This design was run with modified .lib files in place of the original ASAP7 PDK's. Gate delays, capacitances and power were changed (see the excerpt below), so these are not the results of the original ASAP7. The PDK's .lef, .gds and wire RC files are unchanged.

<file path="src/rtl/instr_fetch.sv">
// Multi-cycle instruction fetch stage: issues a req/ack memory transaction for the PC and latches IR and PC+4.
// Optional REQ timeout fault is enabled by defining IFETCH_TIMEOUT_EN.
module instr_fetch #(
  parameter int unsigned TIMEOUT_CYCLES = 16
) (
  input  logic        clk,
  input  logic        reset,
  input  logic [31:0] pc,
  input  logic        fetch_start,
  input  logic        flush,
  output logic        mem_req,
  output logic [31:0] mem_addr,
  input  logic        mem_ack,
  input  logic [31:0] mem_rdata,
  output logic [31:0] ir,
  output logic [31:0] pc_plus4,
  output logic        fetch_done,
  output logic        busy,
  output logic        fault,
  output logic [1:0]  fault_code
);

  typedef enum logic [1:0] {
    S_IDLE = 2'd0,
    S_REQ  = 2'd1,
    S_DONE = 2'd2,
    S_ERR  = 2'd3
  } state_t;

  state_t      state_q, state_d;
  logic [31:0] addr_q, addr_d;
  logic [31:0] ir_q, ir_d;
  logic [31:0] pc4_q, pc4_d;
  logic [1:0]  code_q, code_d;
  logic        timeout_s;

`ifdef IFETCH_TIMEOUT_EN
  logic [7:0] cnt_q, cnt_d;

  // Counter is held at zero outside REQ, so it is already clear on REQ entry.
  always_comb begin
    cnt_d = cnt_q;
    if (state_q != S_REQ) begin
      cnt_d = 8'd0;
    end else if (!mem_ack) begin
      cnt_d = cnt_q + 8'd1;
    end else begin
      cnt_d = cnt_q;
    end
  end

  always_ff @(posedge clk or negedge reset) begin
    if (!reset) begin
      cnt_q <= 8'd0;
    end else begin
      cnt_q <= cnt_d;
    end
  end

  assign timeout_s = (state_q == S_REQ) && !mem_ack &&
                     (cnt_q == 8'(TIMEOUT_CYCLES - 32'd1));
`else
  assign timeout_s = 1'b0;
`endif

  always_ff @(posedge clk or negedge reset) begin
    if (!reset) begin
      state_q <= S_IDLE;
    end else begin
      state_q <= state_d;
    end
  end

  // Flush takes priority over ack; an ack that arrives with the limit still wins over timeout.
  always_comb begin
    state_d = state_q;
    case (state_q)
      S_IDLE: begin
        if (fetch_start) begin
          if (pc[1:0] != 2'b00) begin
            state_d = S_ERR;
          end else begin
            state_d = S_REQ;
          end
        end else begin
          state_d = S_IDLE;
        end
      end
      S_REQ: begin
        if (flush) begin
          state_d = S_IDLE;
        end else if (mem_ack) begin
          state_d = S_DONE;
        end else if (timeout_s) begin
          state_d = S_ERR;
        end else begin
          state_d = S_REQ;
        end
      end
      S_DONE:  state_d = S_IDLE;
      S_ERR:   state_d = S_IDLE;
      default: state_d = S_IDLE;
    endcase
  end

  always_comb begin
    mem_req    = 1'b0;
    busy       = 1'b1;
    fetch_done = 1'b0;
    fault      = 1'b0;
    case (state_q)
      S_IDLE:  busy       = 1'b0;
      S_REQ:   mem_req    = 1'b1;
      S_DONE:  fetch_done = 1'b1;
      S_ERR:   fault      = 1'b1;
      default: busy       = 1'b0;
    endcase
  end

  // IR and PC+4 move only on an accepted, unflushed ack.
  always_comb begin
    addr_d = addr_q;
    ir_d   = ir_q;
    pc4_d  = pc4_q;
    code_d = code_q;
    if (state_q == S_IDLE && fetch_start) begin
      if (pc[1:0] != 2'b00) begin
        code_d = 2'b01;
      end else begin
        addr_d = pc;
      end
    end else if (state_q == S_REQ && !flush) begin
      if (mem_ack) begin
        ir_d  = mem_rdata;
        pc4_d = addr_q + 32'd4;
      end else if (timeout_s) begin
        code_d = 2'b10;
      end else begin
        code_d = code_q;
      end
    end else begin
      addr_d = addr_q;
    end
  end

  always_ff @(posedge clk or negedge reset) begin
    if (!reset) begin
      addr_q <= 32'h0000_0000;
      ir_q   <= 32'h0000_0000;
      pc4_q  <= 32'h0000_3004;
      code_q <= 2'b00;
    end else begin
      addr_q <= addr_d;
      ir_q   <= ir_d;
      pc4_q  <= pc4_d;
      code_q <= code_d;
    end
  end

  assign mem_addr   = addr_q;
  assign ir         = ir_q;
  assign pc_plus4   = pc4_q;
  assign fault_code = code_q;

endmodule
</file>
<file path="config.mk">
export PLATFORM = asap7
export DESIGN_NAME = instr_fetch
export DESIGN_NICKNAME = d
export VERILOG_FILES = /design/src/rtl/instr_fetch.sv
export SDC_FILE = /design/constraint.sdc
export NUM_CORES = 1
export LEC_CHECK = 0
export BC_NLDM_LIB_FILES = /design/modified/asap7sc7p5t_AO_RVT_FF_nldm_211120.lib /design/modified/asap7sc7p5t_INVBUF_RVT_FF_nldm_220122.lib /design/modified/asap7sc7p5t_OA_RVT_FF_nldm_211120.lib /design/modified/asap7sc7p5t_SIMPLE_RVT_FF_nldm_211120.lib /design/modified/asap7sc7p5t_SEQ_RVT_FF_nldm_220123.lib
export BUFFER_PORTS_ARGS = -buffer_cell BUFx2_ASAP7_75t_R
export CORE_ASPECT_RATIO = 0.6
export CORE_MARGIN = 2.5
export CORE_UTILIZATION = 43
export CORNER = BC
export CTS_BUF_LIST = BUFx16f_ASAP7_75t_R
export DETAILED_ROUTE_END_ITERATION = 6
export GPL_ROUTABILITY_DRIVEN = 0
export PLACE_DENSITY = 0.68
export SLEW_MARGIN = 20
export SYNTH_ARGS = -nofsm -noshare
export SYNTH_HDL_FRONTEND = slang
export SYNTH_SLANG_ARGS = --single-unit
export TNS_END_PERCENT = 100
</file>
<file path="constraint.sdc">
# times in ps, capacitances in fF
create_clock -name clk -period 230 [get_ports clk]
set_clock_uncertainty 5 [all_clocks]
set_input_delay 23 -clock clk [delete_from_list [all_inputs] [get_ports clk]]
set_output_delay 23 -clock clk [all_outputs]
set_load 0.5 [all_outputs]
</file>
<file path="asap7_excerpts/config.mk">
# Some lines of asap7/config.mk
# A value set with ?= is a default, which the design's own settings replace.
export DONT_USE_CELLS          = *x1p*_ASAP7* *xp*_ASAP7*
export DONT_USE_CELLS          += SDF* ICG*
export MIN_ROUTING_LAYER       ?= M2
export MIN_CLK_ROUTING_LAYER   ?= M4
export MAX_ROUTING_LAYER       ?= M7
</file>
<file path="asap7_excerpts/tech.lef">
# Some lines of asap7/lef/asap7_tech_1x_201209.lef
LAYER M2
  TYPE ROUTING ;
  DIRECTION HORIZONTAL ;
  WIDTH 0.018 ;
  PITCH 0.045 0.036 ;
END M2
LAYER M3
  TYPE ROUTING ;
  DIRECTION VERTICAL ;
  PITCH 0.036 ;
  WIDTH 0.018 ;
END M3
LAYER M4
  TYPE ROUTING ;
  DIRECTION HORIZONTAL ;
  PITCH 0.048 ;
  WIDTH 0.024 ;
END M4
LAYER M5
  TYPE ROUTING ;
  DIRECTION VERTICAL ;
  PITCH 0.048 ;
  WIDTH 0.024 ;
END M5
LAYER M6
  TYPE ROUTING ;
  DIRECTION HORIZONTAL ;
  PITCH 0.064 ;
  WIDTH 0.032 ;
END M6
LAYER M7
  TYPE ROUTING ;
  DIRECTION VERTICAL ;
  PITCH 0.064 ;
  WIDTH 0.032 ;
  TYPE ROUTING ;
  DIRECTION VERTICAL ;
END M7
# Some lines of asap7/lef/asap7sc7p5t_28_R_1x_220121a.lef
SITE asap7sc7p5t
  CLASS CORE ;
  SIZE 0.054 BY 0.270 ;
END asap7sc7p5t
</file>
<file path="asap7_excerpts/setRC.tcl">
# Some lines of asap7/setRC.tcl
# Resistance in kohm and capacitance in fF, per um of wire. Final timing uses extracted values instead.
set_layer_rc -layer M2 -resistance 4.62311E-02 -capacitance 1.84542E-01
set_layer_rc -layer M3 -resistance 3.63251E-02 -capacitance 1.53955E-01
set_layer_rc -layer M4 -resistance 2.03083E-02 -capacitance 1.89434E-01
set_layer_rc -layer M5 -resistance 1.93005E-02 -capacitance 1.71593E-01
set_layer_rc -layer M6 -resistance 1.18619E-02 -capacitance 1.76146E-01
set_layer_rc -layer M7 -resistance 1.25311E-02 -capacitance 1.47030E-01
set_wire_rc -signal -resistance 3.23151E-02 -capacitance 1.73323E-01
set_wire_rc -clock -resistance 5.13971E-02 -capacitance 1.44549E-01
</file>
<file path="asap7_excerpts/modified/cells.lib">
/* modified .lib (not the original values) */
/* Excerpt of the modified library that the flow read. Cells: for some kinds of gate, the type with
   the most instances after synthesis of the first run. Some cells of the worst setup path after
   layout of the first run are included. Some of that path's arcs have their delay table, with only
   the index points near the path's slews and loads. Of an arc's conditions, only those that set its
   delay on the path are kept. Further tables are examples, with their first few index points only.
   Units and nominal conditions, the same in each file, are given once. Other cells, attributes and
   tables are omitted. */
/* /design/modified/asap7sc7p5t_AO_RVT_FF_nldm_211120.lib (modified) */
library (asap7sc7p5t_AO_RVT_FF_nldm_211120) {
  delay_model : table_lookup;
  capacitive_load_unit (1,ff);
  leakage_power_unit : "1pW";
  time_unit : "1ps";
  voltage_unit : "1V";
  nom_voltage : 0.77;
  lu_table_template (delay_template_7x7_x1) {
    variable_1 : input_net_transition;
    variable_2 : total_output_net_capacitance;
  }
  power_lut_template (power_template_7x7_x1) {
    variable_1 : input_transition_time;
    variable_2 : total_output_net_capacitance;
  }
  cell (AO21x1_ASAP7_75t_R) {
    area : 0.08748;
    leakage_power () {
      value : 55.7703;
    }
    pin (Y) {
      direction : output;
      function : "(A1 * A2) + (B)";
      timing () {
        related_pin : "A1";
        timing_sense : positive_unate;
        timing_type : combinational;
        cell_rise (delay_template_7x7_x1) {
          index_1 ("5, 10");
          index_2 ("0.72, 1.44, 2.88");
          values ( \
            "9.22912, 10.9317, 13.9813", \
            "9.88627, 11.5916, 14.6372" \
          );
        }
      }
      internal_power () {
        related_pin : "B";
        when : "(!A1 * !A2)";
        rise_power (power_template_7x7_x1) {
          index_1 ("5, 10, 20");
          index_2 ("0.72, 1.44, 2.88");
          values ( \
            "0.090931, 0.0952088, 0.0989186", \
            "0.0865649, 0.0900849, 0.0939247", \
            "0.0840084, 0.0871992, 0.0912544" \
          );
        }
      }
    }
    pin (A1) {
      direction : input;
      capacitance : 0.632408;
      rise_capacitance : 0.632408;
      fall_capacitance : 0.623829;
    }
    pin (A2) {
      direction : input;
      capacitance : 0.646856;
      rise_capacitance : 0.646856;
      fall_capacitance : 0.646681;
    }
    pin (B) {
      direction : input;
      capacitance : 0.647152;
      rise_capacitance : 0.639354;
      fall_capacitance : 0.647152;
    }
  }
}
/* /design/modified/asap7sc7p5t_INVBUF_RVT_FF_nldm_220122.lib (modified) */
library (asap7sc7p5t_INVBUF_RVT_FF_nldm_211120) {
  lu_table_template (delay_template_7x7_x1) {
    variable_1 : input_net_transition;
    variable_2 : total_output_net_capacitance;
  }
  power_lut_template (power_template_7x7_x1) {
    variable_1 : input_transition_time;
    variable_2 : total_output_net_capacitance;
  }
  cell (BUFx2_ASAP7_75t_R) {
    area : 0.0729;
    leakage_power () {
      value : 80.8901;
    }
    pin (Y) {
      direction : output;
      function : "A";
      timing () {
        related_pin : "A";
        timing_sense : positive_unate;
        timing_type : combinational;
        cell_rise (delay_template_7x7_x1) {
          index_1 ("5, 10, 20");
          index_2 ("1.44, 2.88");
          values ( \
            "6.15984, 7.26998", \
            "6.9, 8.00731", \
            "8.2117, 9.3121" \
          );
        }
      }
    }
    pin (A) {
      direction : input;
      capacitance : 0.530879;
      rise_capacitance : 0.530879;
      fall_capacitance : 0.53057;
    }
  }
  cell (INVx1_ASAP7_75t_R) {
    area : 0.04374;
    leakage_power () {
      value : 18.2651;
    }
    pin (Y) {
      direction : output;
      function : "!A";
      timing () {
        related_pin : "A";
        timing_sense : negative_unate;
        timing_type : combinational;
        cell_rise (delay_template_7x7_x1) {
          index_1 ("5, 10, 20");
          index_2 ("0.72, 1.44");
          values ( \
            "3.50068, 4.83177", \
            "4.49689, 5.96524", \
            "5.90671, 7.85713" \
          );
        }
      }
      internal_power () {
        related_pin : "A";
        rise_power (power_template_7x7_x1) {
          index_1 ("5, 10");
          index_2 ("0.72, 1.44");
          values ( \
            "0.0967907, 0.0996855", \
            "0.0931928, 0.094935" \
          );
        }
      }
    }
    pin (A) {
      direction : input;
      capacitance : 0.779436;
      rise_capacitance : 0.779393;
      fall_capacitance : 0.779436;
    }
  }
}
/* /design/modified/asap7sc7p5t_OA_RVT_FF_nldm_211120.lib (modified) */
library (asap7sc7p5t_OA_RVT_FF_nldm_211120) {
  lu_table_template (delay_template_7x7_x1) {
    variable_1 : input_net_transition;
    variable_2 : total_output_net_capacitance;
  }
  cell (OA211x2_ASAP7_75t_R) {
    area : 0.11664;
    pin (Y) {
      direction : output;
      function : "(A1 * B * C) + (A2 * B * C)";
      timing () {
        related_pin : "B";
        timing_sense : positive_unate;
        timing_type : combinational;
        when : "(A1 * A2 * C)";
        cell_fall (delay_template_7x7_x1) {
          index_1 ("5, 10");
          index_2 ("1.44, 2.88");
          values ( \
            "13.5526, 15.0784", \
            "14.3919, 15.916" \
          );
        }
      }
    }
    pin (A1) {
      direction : input;
      capacitance : 0.519519;
      rise_capacitance : 0.515173;
      fall_capacitance : 0.519519;
    }
    pin (A2) {
      direction : input;
      capacitance : 0.547602;
      rise_capacitance : 0.547264;
      fall_capacitance : 0.547602;
    }
    pin (B) {
      direction : input;
      capacitance : 0.419536;
      rise_capacitance : 0.419536;
      fall_capacitance : 0.413079;
    }
    pin (C) {
      direction : input;
      capacitance : 0.429371;
      rise_capacitance : 0.429371;
      fall_capacitance : 0.421576;
    }
  }
  cell (OAI21x1_ASAP7_75t_R) {
    area : 0.11664;
    leakage_power () {
      value : 52.1975;
    }
    pin (Y) {
      direction : output;
      function : "(!A1 * !A2) + (!B)";
    }
    pin (A1) {
      direction : input;
      capacitance : 1.18964;
      rise_capacitance : 1.18964;
      fall_capacitance : 1.17592;
    }
    pin (A2) {
      direction : input;
      capacitance : 1.03576;
      rise_capacitance : 1.03451;
      fall_capacitance : 1.03576;
    }
    pin (B) {
      direction : input;
      capacitance : 1.32373;
      rise_capacitance : 1.32314;
      fall_capacitance : 1.32373;
    }
  }
}
/* /design/modified/asap7sc7p5t_SIMPLE_RVT_FF_nldm_211120.lib (modified) */
library (asap7sc7p5t_SIMPLE_RVT_FF_nldm_250407) {
  lu_table_template (delay_template_7x7) {
    variable_1 : input_net_transition;
    variable_2 : total_output_net_capacitance;
  }
  cell (AND2x2_ASAP7_75t_R) {
    area : 0.08748;
    cell_leakage_power : 47.5225;
    leakage_power () {
      value : 47.5225;
    }
    pin (Y) {
      direction : output;
      function : "(A * B)";
      timing () {
        related_pin : "A";
        timing_sense : positive_unate;
        timing_type : combinational;
        cell_rise (delay_template_7x7) {
          index_1 ("5, 10");
          index_2 ("1.44, 2.88, 5.76");
          values ( \
            "13.3404, 15.6247, 19.5651", \
            "14.2309, 16.513, 20.4482" \
          );
        }
      }
    }
    pin (A) {
      direction : input;
      capacitance : 0.559872;
      rise_capacitance : 0.559872;
      fall_capacitance : 0.548694;
    }
    pin (B) {
      direction : input;
      capacitance : 0.571241;
      rise_capacitance : 0.570378;
      fall_capacitance : 0.571241;
    }
  }
  cell (NAND2x1_ASAP7_75t_R) {
    area : 0.08748;
    cell_leakage_power : 73.0228;
    leakage_power () {
      value : 73.0228;
    }
    pin (Y) {
      direction : output;
      function : "(!A) + (!B)";
      timing () {
        related_pin : "A";
        timing_sense : negative_unate;
        timing_type : combinational;
        cell_rise (delay_template_7x7) {
          index_1 ("5, 10");
          index_2 ("0.72, 1.44, 2.88");
          values ( \
            "6.04885, 7.61062, 10.6465", \
            "7.3273, 8.8984, 11.9549" \
          );
        }
      }
    }
    pin (A) {
      direction : input;
      capacitance : 1.06819;
      rise_capacitance : 1.06819;
      fall_capacitance : 1.03486;
    }
    pin (B) {
      direction : input;
      capacitance : 1.06974;
      rise_capacitance : 1.06815;
      fall_capacitance : 1.06974;
    }
  }
  cell (NOR2x1_ASAP7_75t_R) {
    area : 0.08748;
    cell_leakage_power : 35.7809;
    leakage_power () {
      value : 35.7809;
    }
    pin (Y) {
      direction : output;
      function : "(!A * !B)";
      timing () {
        related_pin : "A";
        timing_sense : negative_unate;
        timing_type : combinational;
        cell_rise (delay_template_7x7) {
          index_1 ("5, 10");
          index_2 ("0.72, 1.44, 2.88");
          values ( \
            "4.46188, 5.70414, 8.13384", \
            "5.26333, 6.54524, 8.9871" \
          );
        }
      }
    }
    pin (A) {
      direction : input;
      capacitance : 0.926024;
      rise_capacitance : 0.894838;
      fall_capacitance : 0.926024;
    }
    pin (B) {
      direction : input;
      capacitance : 0.938561;
      rise_capacitance : 0.938561;
      fall_capacitance : 0.936895;
    }
  }
  cell (OR4x1_ASAP7_75t_R) {
    area : 0.10206;
    cell_leakage_power : 69.6559;
    leakage_power () {
      value : 69.6559;
    }
    pin (Y) {
      direction : output;
      function : "(A) + (B) + (C) + (D)";
      timing () {
        related_pin : "C";
        timing_sense : positive_unate;
        timing_type : combinational;
        cell_fall (delay_template_7x7) {
          index_1 ("20, 40");
          index_2 ("2.88, 5.76, 11.52");
          values ( \
            "26.4352, 32.3789, 42.9696", \
            "28.7921, 34.799, 45.4143" \
          );
        }
      }
    }
    pin (A) {
      direction : input;
      capacitance : 0.689777;
      rise_capacitance : 0.689777;
      fall_capacitance : 0.688149;
    }
    pin (B) {
      direction : input;
      capacitance : 0.644327;
      rise_capacitance : 0.632251;
      fall_capacitance : 0.644327;
    }
    pin (C) {
      direction : input;
      capacitance : 0.642951;
      rise_capacitance : 0.629649;
      fall_capacitance : 0.642951;
    }
    pin (D) {
      direction : input;
      capacitance : 0.661965;
      rise_capacitance : 0.647504;
      fall_capacitance : 0.661965;
    }
  }
  cell (OR5x1_ASAP7_75t_R) {
    area : 0.11664;
    pin (Y) {
      direction : output;
      function : "(A) + (B) + (C) + (D) + (E)";
      timing () {
        related_pin : "E";
        timing_sense : positive_unate;
        timing_type : combinational;
        cell_fall (delay_template_7x7) {
          index_1 ("10, 20");
          index_2 ("0.72, 1.44");
          values ( \
            "24.2579, 26.6333", \
            "25.3487, 27.726" \
          );
        }
      }
    }
    pin (A) {
      direction : input;
      capacitance : 0.595707;
      rise_capacitance : 0.595707;
      fall_capacitance : 0.593708;
    }
    pin (B) {
      direction : input;
      capacitance : 0.548602;
      rise_capacitance : 0.536638;
      fall_capacitance : 0.548602;
    }
    pin (C) {
      direction : input;
      capacitance : 0.546498;
      rise_capacitance : 0.533953;
      fall_capacitance : 0.546498;
    }
    pin (D) {
      direction : input;
      capacitance : 0.546924;
      rise_capacitance : 0.533405;
      fall_capacitance : 0.546924;
    }
    pin (E) {
      direction : input;
      capacitance : 0.589731;
      rise_capacitance : 0.575352;
      fall_capacitance : 0.589731;
    }
  }
  cell (TIEHIx1_ASAP7_75t_R) {
    area : 0.04374;
    cell_leakage_power : 0.908088;
    leakage_power () {
      value : 0.908088;
    }
    pin (H) {
      direction : output;
      function : "1";
    }
  }
  cell (XNOR2x2_ASAP7_75t_R) {
    area : 0.16038;
    cell_leakage_power : 78.7262;
    leakage_power () {
      value : 78.7262;
    }
    pin (Y) {
      direction : output;
      function : "(A * B) + (!A * !B)";
      timing () {
        related_pin : "A";
        timing_sense : non_unate;
        timing_type : combinational;
        cell_rise (delay_template_7x7) {
          index_1 ("5, 10, 20");
          index_2 ("1.44, 2.88, 5.76");
          values ( \
            "13.4779, 14.9518, 17.5978", \
            "14.229, 15.7063, 18.3496", \
            "15.5434, 17.0188, 19.669" \
          );
        }
      }
    }
    pin (A) {
      direction : input;
      capacitance : 0.995661;
      rise_capacitance : 0.989764;
      fall_capacitance : 0.995661;
    }
    pin (B) {
      direction : input;
      capacitance : 0.933193;
      rise_capacitance : 0.933193;
      fall_capacitance : 0.84476;
    }
  }
}
/* /design/modified/asap7sc7p5t_SEQ_RVT_FF_nldm_220123.lib (modified) */
library (asap7sc7p5t_SEQ_RVT_FF_nldm_220123) {
  lu_table_template (delay_template_7x7) {
    variable_1 : input_net_transition;
    variable_2 : total_output_net_capacitance;
  }
  power_lut_template (passive_power_template_7x1) {
    variable_1 : input_transition_time;
  }
  cell (DFFASRHQNx1_ASAP7_75t_R) {
    area : 0.37908;
    leakage_power () {
      value : 118.216;
    }
    pin (QN) {
      direction : output;
      function : "IQN";
      timing () {
        related_pin : "CLK";
        timing_sense : non_unate;
        timing_type : rising_edge;
        cell_fall (delay_template_7x7) {
          index_1 ("5, 10");
          index_2 ("2.88, 5.76, 11.52");
          values ( \
            "38.3404, 46.2397, 58.9791", \
            "39.6015, 47.4984, 60.2373" \
          );
        }
      }
    }
    pin (CLK) {
      direction : input;
      capacitance : 0.488057;
      rise_capacitance : 0.488057;
      fall_capacitance : 0.487869;
      internal_power () {
        when : "(!D * !RESETN * !SETN * !QN)";
        rise_power (passive_power_template_7x1) {
          index_1 ("5, 10");
          values ( \
            "0.24753, 0.243948" \
          );
        }
      }
    }
    pin (D) {
      direction : input;
      capacitance : 0.604726;
      rise_capacitance : 0.604726;
      fall_capacitance : 0.601896;
    }
    pin (RESETN) {
      direction : input;
      capacitance : 0.778822;
      rise_capacitance : 0.778822;
      fall_capacitance : 0.776294;
    }
    pin (SETN) {
      direction : input;
      capacitance : 1.12953;
      rise_capacitance : 1.12725;
      fall_capacitance : 1.12953;
    }
    ff (IQN,IQNN) {
      clear : "!SETN";
      clocked_on : "CLK";
      next_state : "!D";
      preset : "!RESETN";
    }
  }
}
</file>
The following results are with the modified .lib, not the original.
# ---- After elaboration in Yosys (flattened, before gate mapping)
# Cells that the tools add are included.
dict set report classes {
  n_addsub 1
  eq_ne 3
  n_mux 11
  bitwise 2
  n_reduce_logical 9
}
# op count
set ops {}
lappend ops {{32-bit by 3-bit adder with 32-bit output (second input constant)} 1}
lappend ops {{2-bit two-way mux} 6}
lappend ops {{2-bit case mux with 3 select lines} 1}
lappend ops {{2-bit == test (second input constant)} 2}
lappend ops {{1-bit two-way mux} 4}
lappend ops {{2-bit AND reduction} 2}
lappend ops {{3-bit AND reduction} 1}
lappend ops {{2-bit by 1-bit == test with 1-bit output (second input constant)} 1}
lappend ops {{1-bit logical AND} 2}
lappend ops {{2-bit logical NOT} 1}
lappend ops {{1-bit inverter} 2}
lappend ops {{2-bit nonzero test} 1}
lappend ops {{2-bit OR reduction} 1}
lappend ops {{1-bit logical NOT} 1}
dict set report word_totals {
  reg_bits 100
  inputBits 69
  output_inout_bits 102
  word_cells 31
}

# ---- Logic depth before layout (Yosys ltp)
# Gate-level depths: netlist of the first run.
dict set report depth {
  word_depth 4
  mapped_depth 8
  depth_no_buf 5
}

# ---- Least setup slack after synthesis of the first run
# OpenSTA, ideal clock, no wires.
dict set report synth_path {
  kind {reg-to-reg}
  startpoint {register addr_q[2] (netlist: mem_addr[2])}
  endpoint {register pc4_q[30] (netlist: pc_plus4[30])}
  setup_time_ps 4.0
  t_arrival_ps 172.7
  t_required_ps 221.0
  setup_slack_ps 48.3
  stages_incl_launch_ff 7
  path_cell_list {DFFASRHQNx1 -> OR5x2 -> OR4x1 -> BUFx6f -> OR4x2 -> OR5x1 -> OA211x2}
}
dict set report synth_via {
  elab_chain_len 1
}
# item line_no
set synth_lines {}
lappend synth_lines {{start: declaration} 31} ;# logic [31:0] addr_q, addr_d;
lappend synth_lines {{start signal: assignment} 153} ;# addr_q <= addr_d;
lappend synth_lines {{32-bit by 3-bit adder with 32-bit output} 135} ;# pc4_d = addr_q + 32'd4;
lappend synth_lines {{end signal: assignment} 155} ;# pc4_q <= pc4_d;
lappend synth_lines {{end: declaration} 33} ;# logic [31:0] pc4_q, pc4_d;
# Every way passes these cells.
# A chain may end at the register's enable or synchronous reset.

# ---- Worst setup path in the final report of the first run
dict set report layout_path {
  startpoint {register addr_q[3] (netlist: mem_addr[3])}
  endpoint {register pc4_q[30] (netlist: pc_plus4[30])}
}
# The elaborated chain is that of the path after synthesis.

# ---- Use of the excerpt's cells after synthesis of the first run
# lib_cell count area_um2
set synth_cells_by_type {}
lappend synth_cells_by_type {INVx1 104 4.549}
lappend synth_cells_by_type {DFFASRHQNx1 99 37.529}
lappend synth_cells_by_type {AO21x1 78 6.823}
lappend synth_cells_by_type {AND2x2 49 4.287}
lappend synth_cells_by_type {BUFx2 35 2.552}
lappend synth_cells_by_type {NOR2x1 34 2.974}
lappend synth_cells_by_type {NAND2x1 20 1.750}
lappend synth_cells_by_type {OR4x1 13 1.327}
lappend synth_cells_by_type {OAI21x1 12 1.400}
lappend synth_cells_by_type {XNOR2x2 10 1.604}
lappend synth_cells_by_type {OA211x2 6 0.700}
lappend synth_cells_by_type {OR5x1 5 0.583}
lappend synth_cells_by_type {TIEHIx1 1 0.044}
lappend synth_cells_by_type {{types not in the excerpt (16)} 45 5.074}
lappend synth_cells_by_type {{all cells} 511 71.194}

# ---- Slew, load and delay along the final worst setup path of the first run
# Loads are pin plus wire capacitance. Wire resistance can move a delay away from a plain table lookup.
dict set report layout_launch {
  kind {reg-to-reg}
  launch_clk_at_ps 17.1
}
# lib_cell arc edges wire_delay_in_ps input_transition_ps fanout load_cap_fF cell_delay_ps
set layout_path_arcs {}
lappend layout_path_arcs {DFFASRHQNx1 {CLK to QN} {rise to fall} 0.0 4.2 5 4.39 42.1}
lappend layout_path_arcs {OR5x2 {C to Y} {fall to fall} 0.4 29.5 6 5.53 36.9}
lappend layout_path_arcs {OR4x1 {C to Y} {fall to fall} 1.6 20.6 11 10.05 39.0}
lappend layout_path_arcs {OR4x2 {B to Y} {fall to fall} 2.8 45.6 6 6.02 35.3}
lappend layout_path_arcs {OR5x1 {E to Y} {fall to fall} 0.5 19.0 1 0.66 25.0}
lappend layout_path_arcs {OA211x2 {B to Y} {fall to fall} 0.1 8.7 1 0.65 13.3}
dict set report layout_capture {
  t_arrival_ps 214.1
  t_required_ps 238.4
  setup_slack_ps 24.3
}

The following results are with the modified .lib, not the original.
==> run summary, run 1 <==
==========================================================================================
Result of the run                                                             finished, final reports clean
Tmin final                                                                        205.7 ps
Cts bufs inserted                                                                        9
Type of element launching the critical path                                           flop
Diodes inserted                                                                          0
Area delta synth->final                                                             29.55%
PortBufs                                                                               169
Adder-Cell Fraction of Synth Area                                                       0%
Most frequent cell after synthesis                                            INVx1_ASAP7_75t_R
Cell at the root of the clock tree                                            BUFx16f_ASAP7_75t_R
Most area-consuming cells after synthesis                                     DFFASRHQNx1_ASAP7_75t_R 53%, AO21x1_ASAP7_75t_R 9.6%, INVx1_ASAP7_75t_R 6.4%
Required time at the worst-slack endpoint                                           238 ps
Pin count of the biggest net entering global routing                                    74
Detailed Place HPWL                                                               1.476 mm
Final standard cell count with taps included and fillers excluded                      840
Die Y-Extent                                                                      14.97 um
Number of iterations in the first detailed-routing pass                                  4
Via count of the first global-routing pass                                            4920
Data arrival time of the worst path                                                 214 ps
Cell count of the worst reg-to-reg path                                                  5
Synth warnings                                                                           1
Main combinational cell family by area after synthesis                        simple AND/OR/NAND/NOR gates
Cts repair resizes                                                                       0
Post-synthesis async set-or-reset flop share                                        100.0%
Ports placed on the boundary                                                           171
DRC violations left                                                                      0
Initial Util                                                                        44.33%
H-Tree Level Count                                                                       3
Synthesized netlist cell count                                                         511
Clock tree from TritonCTS                                                            built
Max Cap Violations                                                                       0
Worst-Margin Slew                                                                 144.7 ps
Final Cycle Share                                                                   89.44%
Simple-gate portion of the synthesized area                                         19.37%
Post-CTS Setup Inserts                                                                   0
Die footprint                                                                   323.5 um^2
Aggregate negative setup slack                                                        0 ps
Die X                                                                             21.61 um
Count of routing violations after the opening detailed-route iteration                 165
Clock network latency to the later pin of the worst-skew pair                        19 ps
Core Area                                                                       160.6 um^2
Dpl cells                                                                              824
Share of synthesized area occupied by flip-flops and latches                        52.71%
Post-synthesis sequential element count                                                 99
CTS Hold Buffers Added                                                                   0
Overflow left after global routing                                                       0
Area fraction in compound gates after synthesis                                     15.36%
Power density over cell area                                                  26380 nW/um^2
Num Clock Sinks                                                                         99
Vias/cell                                                                            6.333
Wire length reported by the detailed router                                       1.859 mm
Wire length of the first global-routing pass                                      2.797 mm
Fraction of layout cells with a size suffix above 1                                 35.94%
Rel. slew slack                                                                     54.78%
Bufs on Longest Clock Path                                                               2
Setup repair after global routing missed its margin                                  false
Area share of xor/xnor cells in the synthesized design                              2.253%
Type of the most critical hold path                                               in2async
Routed Antenna Nets                                                                      0
Biggest fanout along the worst timing path                                              11
Site Rows                                                                               36
Top cells by instance count after synthesis                                   104 x INVx1_ASAP7_75t_R, 99 x DFFASRHQNx1_ASAP7_75t_R, 78 x AO21x1_ASAP7_75t_R
Maximum frequency from static timing analysis                                    4.861 GHz
Final number of max-transition violations                                                0
R2R setup slack                                                                      24 ps
Reported leakage power                                                            32.73 nW
Gr usage total                                                                      6.843%
Worst IR Drop VDD                                                                  8371 uV
Synthesized area per cell                                                      0.1393 um^2
R2r startpoint                                                                mem_addr[3]$_DFFE_PN0P_
Total via count after detailed routing                                                5320
Routed length per instance                                                        2.213 um
# nets final                                                                           832
Endpoint type of the worst setup path                                                 flop
Most common flop cell mapped by yosys                                         DFFASRHQNx1_ASAP7_75t_R
Yosys top cell area share                                                           52.71%
End of the worst register-to-register path                                    pc_plus4[30]$_DFFE_PN0P_
Setup violators final                                                                    0
Clock edge transition at the registers on the reported setup and hold paths           7 ps
Post-synthesis cell area                                                        71.19 um^2
Worst Setup Path Type                                                              reg2reg
Cell type with the largest total area after synthesis                         DFFASRHQNx1_ASAP7_75t_R
Final hold violation count                                                               0
Count of distinct cell types in the synthesized netlist                                 29
==========================================================================================
==> cell type report <==
type	instances	area, um^2
Multi-Input combinational cell	270	26.35
Fill cell	908	68.38
Sequential cell	99	37.53
Clock buffer	12	3.849
Tap cell	72	2.100
Tie cell	100	4.374
Inverter	104	4.549
Timing Repair Buffer	179	13.31
Clock inverter	4	0.1750
==> cell usage in the layout, fill, tap and decap left out, types with 8 or more instances in the layout <==
master and instances:
OR4x1_ASAP7_75t_R 13, INVx1_ASAP7_75t_R 108, TIEHIx1_ASAP7_75t_R 99, DFFASRHQNx1_ASAP7_75t_R 99, BUFx3_ASAP7_75t_R 8, NAND2x1_ASAP7_75t_R 20, OR3x1_ASAP7_75t_R 8, AND2x2_ASAP7_75t_R 49
OA21x2_ASAP7_75t_R 8, OAI21x1_ASAP7_75t_R 12, XNOR2x2_ASAP7_75t_R 10, BUFx2_ASAP7_75t_R 169, NOR2x1_ASAP7_75t_R 34, BUFx16f_ASAP7_75t_R 12, AO21x1_ASAP7_75t_R 78
==> stage by stage <==
step	area (um^2)	total power, mW	hold slack (ps)	util, %	worst slack, ps
after floorplan	75.48	1.548	-3.149	-	48.34
after global placement	88.21	1.911	23.71	54.92	30.23
after detailed placement	88.21	1.922	24.02	54.92	28.46
after CTS	92.23	2.469	3.770	57.43	26.58
after global routing	92.23	2.558	3.066	57.43	20.39
final	92.23	2.434	2.062	57.43	24.28
==> cells by family after synthesis <==
family / Yosys count
other: 2
xor gates and xnor gates: 10
and+or+nand+nor: 149
buffers and inverters: 140
AOI/OAI and AO/OA: 111
DFF: 99
==> worst max-delay path: stages, from the launching register on <==
cell	delay (ps)
DFFASRHQNx1_ASAP7_75t_R	42
OR5x2_ASAP7_75t_R	37
OR4x1_ASAP7_75t_R	39
OR4x2_ASAP7_75t_R	35
OR5x1_ASAP7_75t_R	25
OA211x2_ASAP7_75t_R	13
==> how the worst max path moves through the flow <==
stage                                 start                       end  cells past startpoint  slack (ps)
CTS                 mem_addr[3]$_DFFE_PN0P_  pc_plus4[30]$_DFFE_PN0P_                      5          27
global placement    mem_addr[3]$_DFFE_PN0P_  pc_plus4[30]$_DFFE_PN0P_                      5          30
detailed placement  mem_addr[3]$_DFFE_PN0P_  pc_plus4[30]$_DFFE_PN0P_                      5          28
global route        mem_addr[3]$_DFFE_PN0P_  pc_plus4[30]$_DFFE_PN0P_                      5          20
floorplan           mem_addr[2]$_DFFE_PN0P_  pc_plus4[30]$_DFFE_PN0P_                      6          48
finish              mem_addr[3]$_DFFE_PN0P_  pc_plus4[30]$_DFFE_PN0P_                      5          24
==> state kept, by name, summed over array words and instances, names as in the netlist <==
signal and flops:
ir 32, mem_addr 32, pc_plus4 32, state_q 2, fault_code 1
==> report_power, final <==
group	total, mW	internal (mW)	switching (mW)
clock	0.535	0.287	0.247
combinational	0.895	0.441	0.453
sequential	1.00	0.763	0.241
total	2.43	1.49	0.941
==> per-layer routing <==
| metal | GRT usage (%) | wire length (um) | vias up |
|---|---|---|---|
| M5 | 2.908 | 135 | 0 |
| M1 | - | - | 1992 |
| M4 | 4.796 | 285 | 111 |
| M2 | 14.70 | 677 | 2827 |
| M7 | 0 | 0 | - |
| M3 | 11.67 | 761 | 390 |
| M6 | 0 | 0 | 0 |
Note: power is estimated with default switching activity, not from simulation.
==> run 2, diff against run 1 <==
==> constraint.sdc (replaced) <==
# times in ps, capacitances in fF
create_clock -name clk -period 230 [get_ports clk]
set_clock_uncertainty 5 [all_clocks]
set_input_delay 34.5 -clock clk [delete_from_list [all_inputs] [get_ports clk]]
set_output_delay 34.5 -clock clk [all_outputs]
set_load 0.5 [all_outputs]
The following results are with the modified .lib, not the original.
==> run summary, run 2 (synthesized netlist as in run 1, its figures left out) <==
==========================================================================================
Result of the run                                                             finished, final reports clean   unchanged
Clock network latency to the later pin of the worst-skew pair                        19 ps   about the same
Maximum frequency from static timing analysis                                    4.868 GHz   was 4.861 GHz
R2R setup slack                                                                      25 ps   was 24 ps
Kind of cell adding the most delay to the critical path                       simple AND/OR/NAND/NOR gates   unchanged
Routed Antenna Nets                                                                      0   unchanged
Wire length of the first global-routing pass                                      2.808 mm   was 2.797 mm
# nets final                                                                           835   was 832
Die Y-Extent                                                                      14.97 um   unchanged
DRC violations left                                                                      0   unchanged
Pin count of the biggest net entering global routing                                    45   was 74
Fraction of layout cells with a size suffix above 1                                 36.19%   was 35.94%
Worst-Margin Slew                                                                 89.93 ps   was 144.7 ps
Fill cell instance count of the final layout                                           906   was 908
Gr usage total                                                                      6.858%   was 6.843%
End of the worst register-to-register path                                    pc_plus4[30]$_DFFE_PN0P_   unchanged
Total via count after detailed routing                                                5311   was 5320
Type of element launching the critical path                                           flop   unchanged
Wire length on M2                                                                   684 um   was 677 um
Clock tree from TritonCTS                                                            built   unchanged
Wire length on M4                                                                   286 um   was 285 um
Die footprint                                                                   323.5 um^2   unchanged
Die X                                                                             21.61 um   unchanged
Vias/cell                                                                            6.300   was 6.333
Diodes inserted                                                                          0   unchanged
Fin util                                                                            57.44%   was 57.43%
Rel. slew slack                                                                     71.90%   was 54.78%
Multi-input combinational cell area                                             26.35 um^2   unchanged
Tmin final                                                                        205.4 ps   was 205.7 ps
Setup repair after global routing missed its margin                                  false   unchanged
M3 wire length                                                                      741 um   was 761 um
Setup violators final                                                                    0   unchanged
PortBufs                                                                               169   unchanged
Detailed Place HPWL                                                               1.492 mm   was 1.476 mm
Aggregate negative setup slack                                                        0 ps   unchanged
H-Tree Level Count                                                                       3   unchanged
R2r startpoint                                                                mem_addr[3]$_DFFE_PN0P_   unchanged
Num Clock Sinks                                                                         99   unchanged
Biggest fanout along the worst timing path                                              11   unchanged
Final Cycle Share                                                                   89.31%   was 89.44%
Ports placed on the boundary                                                           171   unchanged
Required time at the worst-slack endpoint                                           238 ps   about the same
Via count of the first global-routing pass                                            4882   was 4920
Number of iterations in the first detailed-routing pass                                  4   unchanged
Worst-path cell with the longest stage delay                                  DFFASRHQNx1_ASAP7_75t_R   unchanged
Count of buffering cells on the critical path with inverters included                    0   unchanged
Cell count of the worst reg-to-reg path                                                  5   unchanged
Area delta synth->final                                                             29.59%   was 29.55%
Cell at the root of the clock tree                                            BUFx16f_ASAP7_75t_R   unchanged
Overflow left after global routing                                                       0   unchanged
Count of routing violations after the opening detailed-route iteration                 200   was 165
Max Cap Violations                                                                       0   unchanged
Final number of max-transition violations                                                0   unchanged
Initial Util                                                                        44.33%   unchanged
Crit path largest cell delay                                                         42 ps   about the same
Clock edge transition at the registers on the reported setup and hold paths           5 ps   was 7 ps
CTS Hold Buffers Added                                                                   0   unchanged
Highest-count cells in the layout ignoring fill and taps                      169 x BUFx2_ASAP7_75t_R, 108 x INVx1_ASAP7_75t_R, 99 x DFFASRHQNx1_ASAP7_75t_R, 99 x TIEHIx1_ASAP7_75t_R, 78 x AO21x1_ASAP7_75t_R   unchanged
Wire length reported by the detailed router                                       1.850 mm   was 1.859 mm
Site Rows                                                                               36   unchanged
Endpoint type of the worst setup path                                                 flop   unchanged
Cts repair resizes                                                                       0   unchanged
Area used by sequential logic in the layout                                     37.53 um^2   unchanged
Type of the most critical hold path                                               in2async   unchanged
Worst IR Drop VDD                                                                  7747 uV   was 8371 uV
Bufs on Longest Clock Path                                                               2   unchanged
Cts bufs inserted                                                                        9   unchanged
Critical path cell sequence                                                   OR5x2 -> OR4x1 -> OR4x2 -> OR5x1 -> OA211x2   unchanged
Core Area                                                                       160.6 um^2   unchanged
Power density over cell area                                                  26180 nW/um^2   was 26380 nW/um^2
Post-CTS Setup Inserts                                                                   0   unchanged
Most frequent standard cell in the layout excluding fill and tap cells        BUFx2_ASAP7_75t_R   unchanged
Final hold violation count                                                               0   unchanged
Routed length per instance                                                        2.195 um   was 2.213 um
Reported leakage power                                                            32.71 nW   was 32.73 nW
Data arrival time of the worst path                                                 213 ps   was 214 ps
Worst Setup Path Type                                                              reg2reg   unchanged
==========================================================================================
-- run 2: changes by cell type in the layout (fill, tap and decap cells not counted) --
cell                 before  now
BUFx3_ASAP7_75t_R         8   11
BUFx16f_ASAP7_75t_R      12   11
INVx4_ASAP7_75t_R         0    1
-- run 2: layout make-up --
cell class              instances  share of cell area, %
clock buffers                  11                  3.824
clock inverters                 5                 0.2845
inverters                     104                  4.930
multi-input cells             270                  28.56
flip-flops and latches         99                  40.68
well taps                      72                  2.276
tie cells                     100                  4.741
repair buffers                182                  14.71
-- run 2: worst max path at each step --
stage                                 start                  endpoint  slack, ps  cells past startpoint
floorplan           mem_addr[2]$_DFFE_PN0P_  pc_plus4[30]$_DFFE_PN0P_         48                      6
global placement    mem_addr[3]$_DFFE_PN0P_  pc_plus4[30]$_DFFE_PN0P_         30                      5
detailed placement  mem_addr[3]$_DFFE_PN0P_  pc_plus4[30]$_DFFE_PN0P_         29                      5
CTS                 mem_addr[3]$_DFFE_PN0P_  pc_plus4[30]$_DFFE_PN0P_         27                      5
global route        mem_addr[3]$_DFFE_PN0P_  pc_plus4[30]$_DFFE_PN0P_         21                      5
finish              mem_addr[3]$_DFFE_PN0P_  pc_plus4[30]$_DFFE_PN0P_         25                      5
-- run 2: power by group --
group / switching (mW) / internal, mW / leakage [nW] / total (mW)
clock network: 0.249 / 0.266 / 3.41 / 0.515
logic: 0.461 / 0.443 / 22.3 / 0.904
registers: 0.233 / 0.763 / 7.03 / 0.996
total: 0.943 / 1.47 / 32.7 / 2.42
-- run 2: layer usage --
layer	vias up	track usage, %	part of all wire, %
M7	-	0	0
M5	2	2.784	7.5
M1	1998	-	-
M6	0	0	0
M3	343	11.45	40
M4	118	5.182	15
M2	2850	14.79	37
-- run 2: metrics by stage --
step           power, mW  worst slack [ps]  instance area (um^2)  hold WS (ps)  std cells
3_3_place_gp       1.914             30.33                 88.47         23.74        827
4_1_cts            2.449             27.02                 92.26         13.02        843
6_report           2.415             24.58                 92.26         12.73        843
2_1_floorplan      1.548             48.34                 75.48         8.351        609
3_5_place_dp       1.924             28.84                 88.47         23.89        827
5_1_grt            2.542             21.41                 92.26         12.77        843
==> run 3, diff against run 2 <==
--- a/config.mk
+++ b/config.mk
@@ -14,7 +14,7 @@
 export CTS_BUF_LIST = BUFx16f_ASAP7_75t_R
 export DETAILED_ROUTE_END_ITERATION = 6
 export GPL_ROUTABILITY_DRIVEN = 0
-export PLACE_DENSITY = 0.68
+export PLACE_DENSITY = 0.69
 export SLEW_MARGIN = 20
 export SYNTH_ARGS = -nofsm -noshare
 export SYNTH_HDL_FRONTEND = slang
The following results are with the modified .lib, not the original.
==> run summary, run 3 (synthesized netlist as in run 1, its figures left out) <==
==========================================================================================
Tmin final                                                                        209.0 ps   was 205.4 ps
Fraction of layout cells with a size suffix above 1                                 36.02%   was 36.19%
Result of the run                                                             finished, final reports clean   unchanged
Num Clock Sinks                                                                         99   unchanged
Clock tree from TritonCTS                                                            built   unchanged
Most heavily used metal layer in global routing                                         M2   unchanged
Final number of max-transition violations                                                0   unchanged
Cell at the root of the clock tree                                            BUFx16f_ASAP7_75t_R   unchanged
Cts repair resizes                                                                       0   unchanged
CP Launch Point                                                               mem_addr[2]$_DFFE_PN0P_   was mem_addr[3]$_DFFE_PN0P_
Final hold violation count                                                               0   unchanged
Die Y-Extent                                                                      14.97 um   unchanged
Post-CTS Setup Inserts                                                                   0   unchanged
H-Tree Level Count                                                                       3   unchanged
Data arrival time of the worst path                                                 217 ps   was 213 ps
Initial Util                                                                        44.33%   unchanged
Post-route total power                                                            2.414 mW   was 2.415 mW
Worst Setup Path Type                                                              reg2reg   unchanged
Core Area                                                                       160.6 um^2   unchanged
Gr usage total                                                                      6.974%   was 6.858%
Via count of the first global-routing pass                                            4966   was 4882
CTS Hold Buffers Added                                                                   0   unchanged
# nets final                                                                           833   was 835
GR Layer Usage M2                                                                   15.36%   was 14.79%
Power density over cell area                                                  26250 nW/um^2   was 26180 nW/um^2
M3 track utilization from global routing                                            11.64%   was 11.45%
Fill cell instance count of the final layout                                           870   was 906
Worst IR Drop VDD                                                                  9086 uV   was 7747 uV
Wire length reported by the detailed router                                       1.883 mm   was 1.850 mm
Bufs on Longest Clock Path                                                               2   unchanged
Routed Antenna Nets                                                                      0   unchanged
Worst hold slack                                                                  14.69 ps   was 12.73 ps
Diodes inserted                                                                          0   unchanged
Worst-Margin Slew                                                                 126.9 ps   was 89.93 ps
Rel. slew slack                                                                     60.34%   was 71.90%
Pin count of the biggest net entering global routing                                    51   was 45
Number of iterations in the first detailed-routing pass                                  4   unchanged
Area used by sequential logic in the layout                                     37.53 um^2   unchanged
Max Cap Violations                                                                       0   unchanged
Setup violators final                                                                    0   unchanged
Site Rows                                                                               36   unchanged
Aggregate negative setup slack                                                        0 ps   unchanged
Type of the most critical hold path                                               in2async   unchanged
Type of element launching the critical path                                           flop   unchanged
Biggest fanout along the worst timing path                                              11   unchanged
Area delta synth->final                                                             29.16%   was 29.59%
Total via count after detailed routing                                                5396   was 5311
Detailed Place HPWL                                                               1.490 mm   was 1.492 mm
Die X                                                                             21.61 um   unchanged
Reported leakage power                                                            32.19 nW   was 32.71 nW
Die footprint                                                                   323.5 um^2   unchanged
Most frequent standard cell in the layout excluding fill and tap cells        BUFx2_ASAP7_75t_R   unchanged
Cts bufs inserted                                                                        9   unchanged
Final Cycle Share                                                                   90.85%   was 89.31%
Vias/cell                                                                            6.416   was 6.300
Overflow left after global routing                                                       0   unchanged
R2r startpoint                                                                mem_addr[2]$_DFFE_PN0P_   was mem_addr[3]$_DFFE_PN0P_
Multi-input combinational cell area                                             26.35 um^2   unchanged
Clock edge transition at the registers on the reported setup and hold paths           7 ps   was 5 ps
Count of routing violations after the opening detailed-route iteration                 248   was 200
DRC violations left                                                                      0   unchanged
M4 routing resource usage after global routing                                      5.001%   was 5.182%
Highest-count cells in the layout ignoring fill and taps                      169 x BUFx2_ASAP7_75t_R, 108 x INVx1_ASAP7_75t_R, 99 x DFFASRHQNx1_ASAP7_75t_R, 99 x TIEHIx1_ASAP7_75t_R, 78 x AO21x1_ASAP7_75t_R   unchanged
Ports placed on the boundary                                                           171   unchanged
Endpoint type of the worst setup path                                                 flop   unchanged
Wire length of the first global-routing pass                                      2.851 mm   was 2.808 mm
Routed length per instance                                                        2.239 um   was 2.195 um
Setup repair after global routing missed its margin                                  false   unchanged
PortBufs                                                                               169   unchanged
Clock network latency to the later pin of the worst-skew pair                        19 ps   about the same
Maximum frequency from static timing analysis                                    4.786 GHz   was 4.868 GHz
Required time at the worst-slack endpoint                                           238 ps   about the same
==========================================================================================
-- run 3: changes by cell type in the layout (fill, tap and decap cells not counted), sizes merged --
cell,before,now
BUF,193,191
-- run 3: final timing paths --
path	end	slack, ps	cells after the start
max	pc_plus4[30]$_DFFE_PN0P_	21	5
min	mem_addr[18]$_DFFE_PN0P_	15	1
max reg2reg	pc_plus4[30]$_DFFE_PN0P_	21	5
min reg2reg	pc_plus4[8]$_DFFE_PN0P_	24	1
max in group asynchronous	mem_addr[5]$_DFFE_PN0P_	138	2
min in group clk	state_q[1]$_DFF_PN0_	16	3
-- run 3: power breakdown --
group / switching [mW] / internal (mW)
clock network: 0.251 / 0.265
logic: 0.455 / 0.441
registers: 0.239 / 0.763
total: 0.945 / 1.47
-- run 3: layout make-up --
type,instances,share of cell area (%)
sequential,99,40.81
tie,100,4.757
clock inverter,5,0.2695
tap,72,2.283
timing repair buffer,180,14.44
multi-input combinational,270,28.65
inverter,104,4.947
clock buffer,11,3.837
-- run 3: critical path, stage by stage, from the launching register on --
cell	delay (ps)
DFFASRHQNx1_ASAP7_75t_R	45
OR5x2_ASAP7_75t_R	37
OR4x1_ASAP7_75t_R	39
OR4x2_ASAP7_75t_R	35
OR5x1_ASAP7_75t_R	25
OA211x2_ASAP7_75t_R	13
-- run 3: layer usage --
| metal | wire [um] | share of wire, % | vias up |
|---|---|---|---|
| M7 | 0 | 0 | - |
| M6 | 0 | 0 | 0 |
| M5 | 124 | 6.6 | 0 |
| M4 | 291 | 15 | 102 |
| M3 | 759 | 40 | 405 |
| M2 | 708 | 38 | 2895 |
| M1 | - | - | 1994 |
-- run 3: metrics by stage --
stage | util [%] | instances | cell area, um^2 | setup slack, ps
after floorplan | - | 609 | 75.48 | 48.34
after global placement | 54.90 | 825 | 88.18 | 29.39
after detailed placement | 54.90 | 825 | 88.18 | 27.59
after CTS | 57.25 | 841 | 91.96 | 25.45
after global routing | 57.25 | 841 | 91.96 | 20.16
final | 57.25 | 841 | 91.96 | 21.04
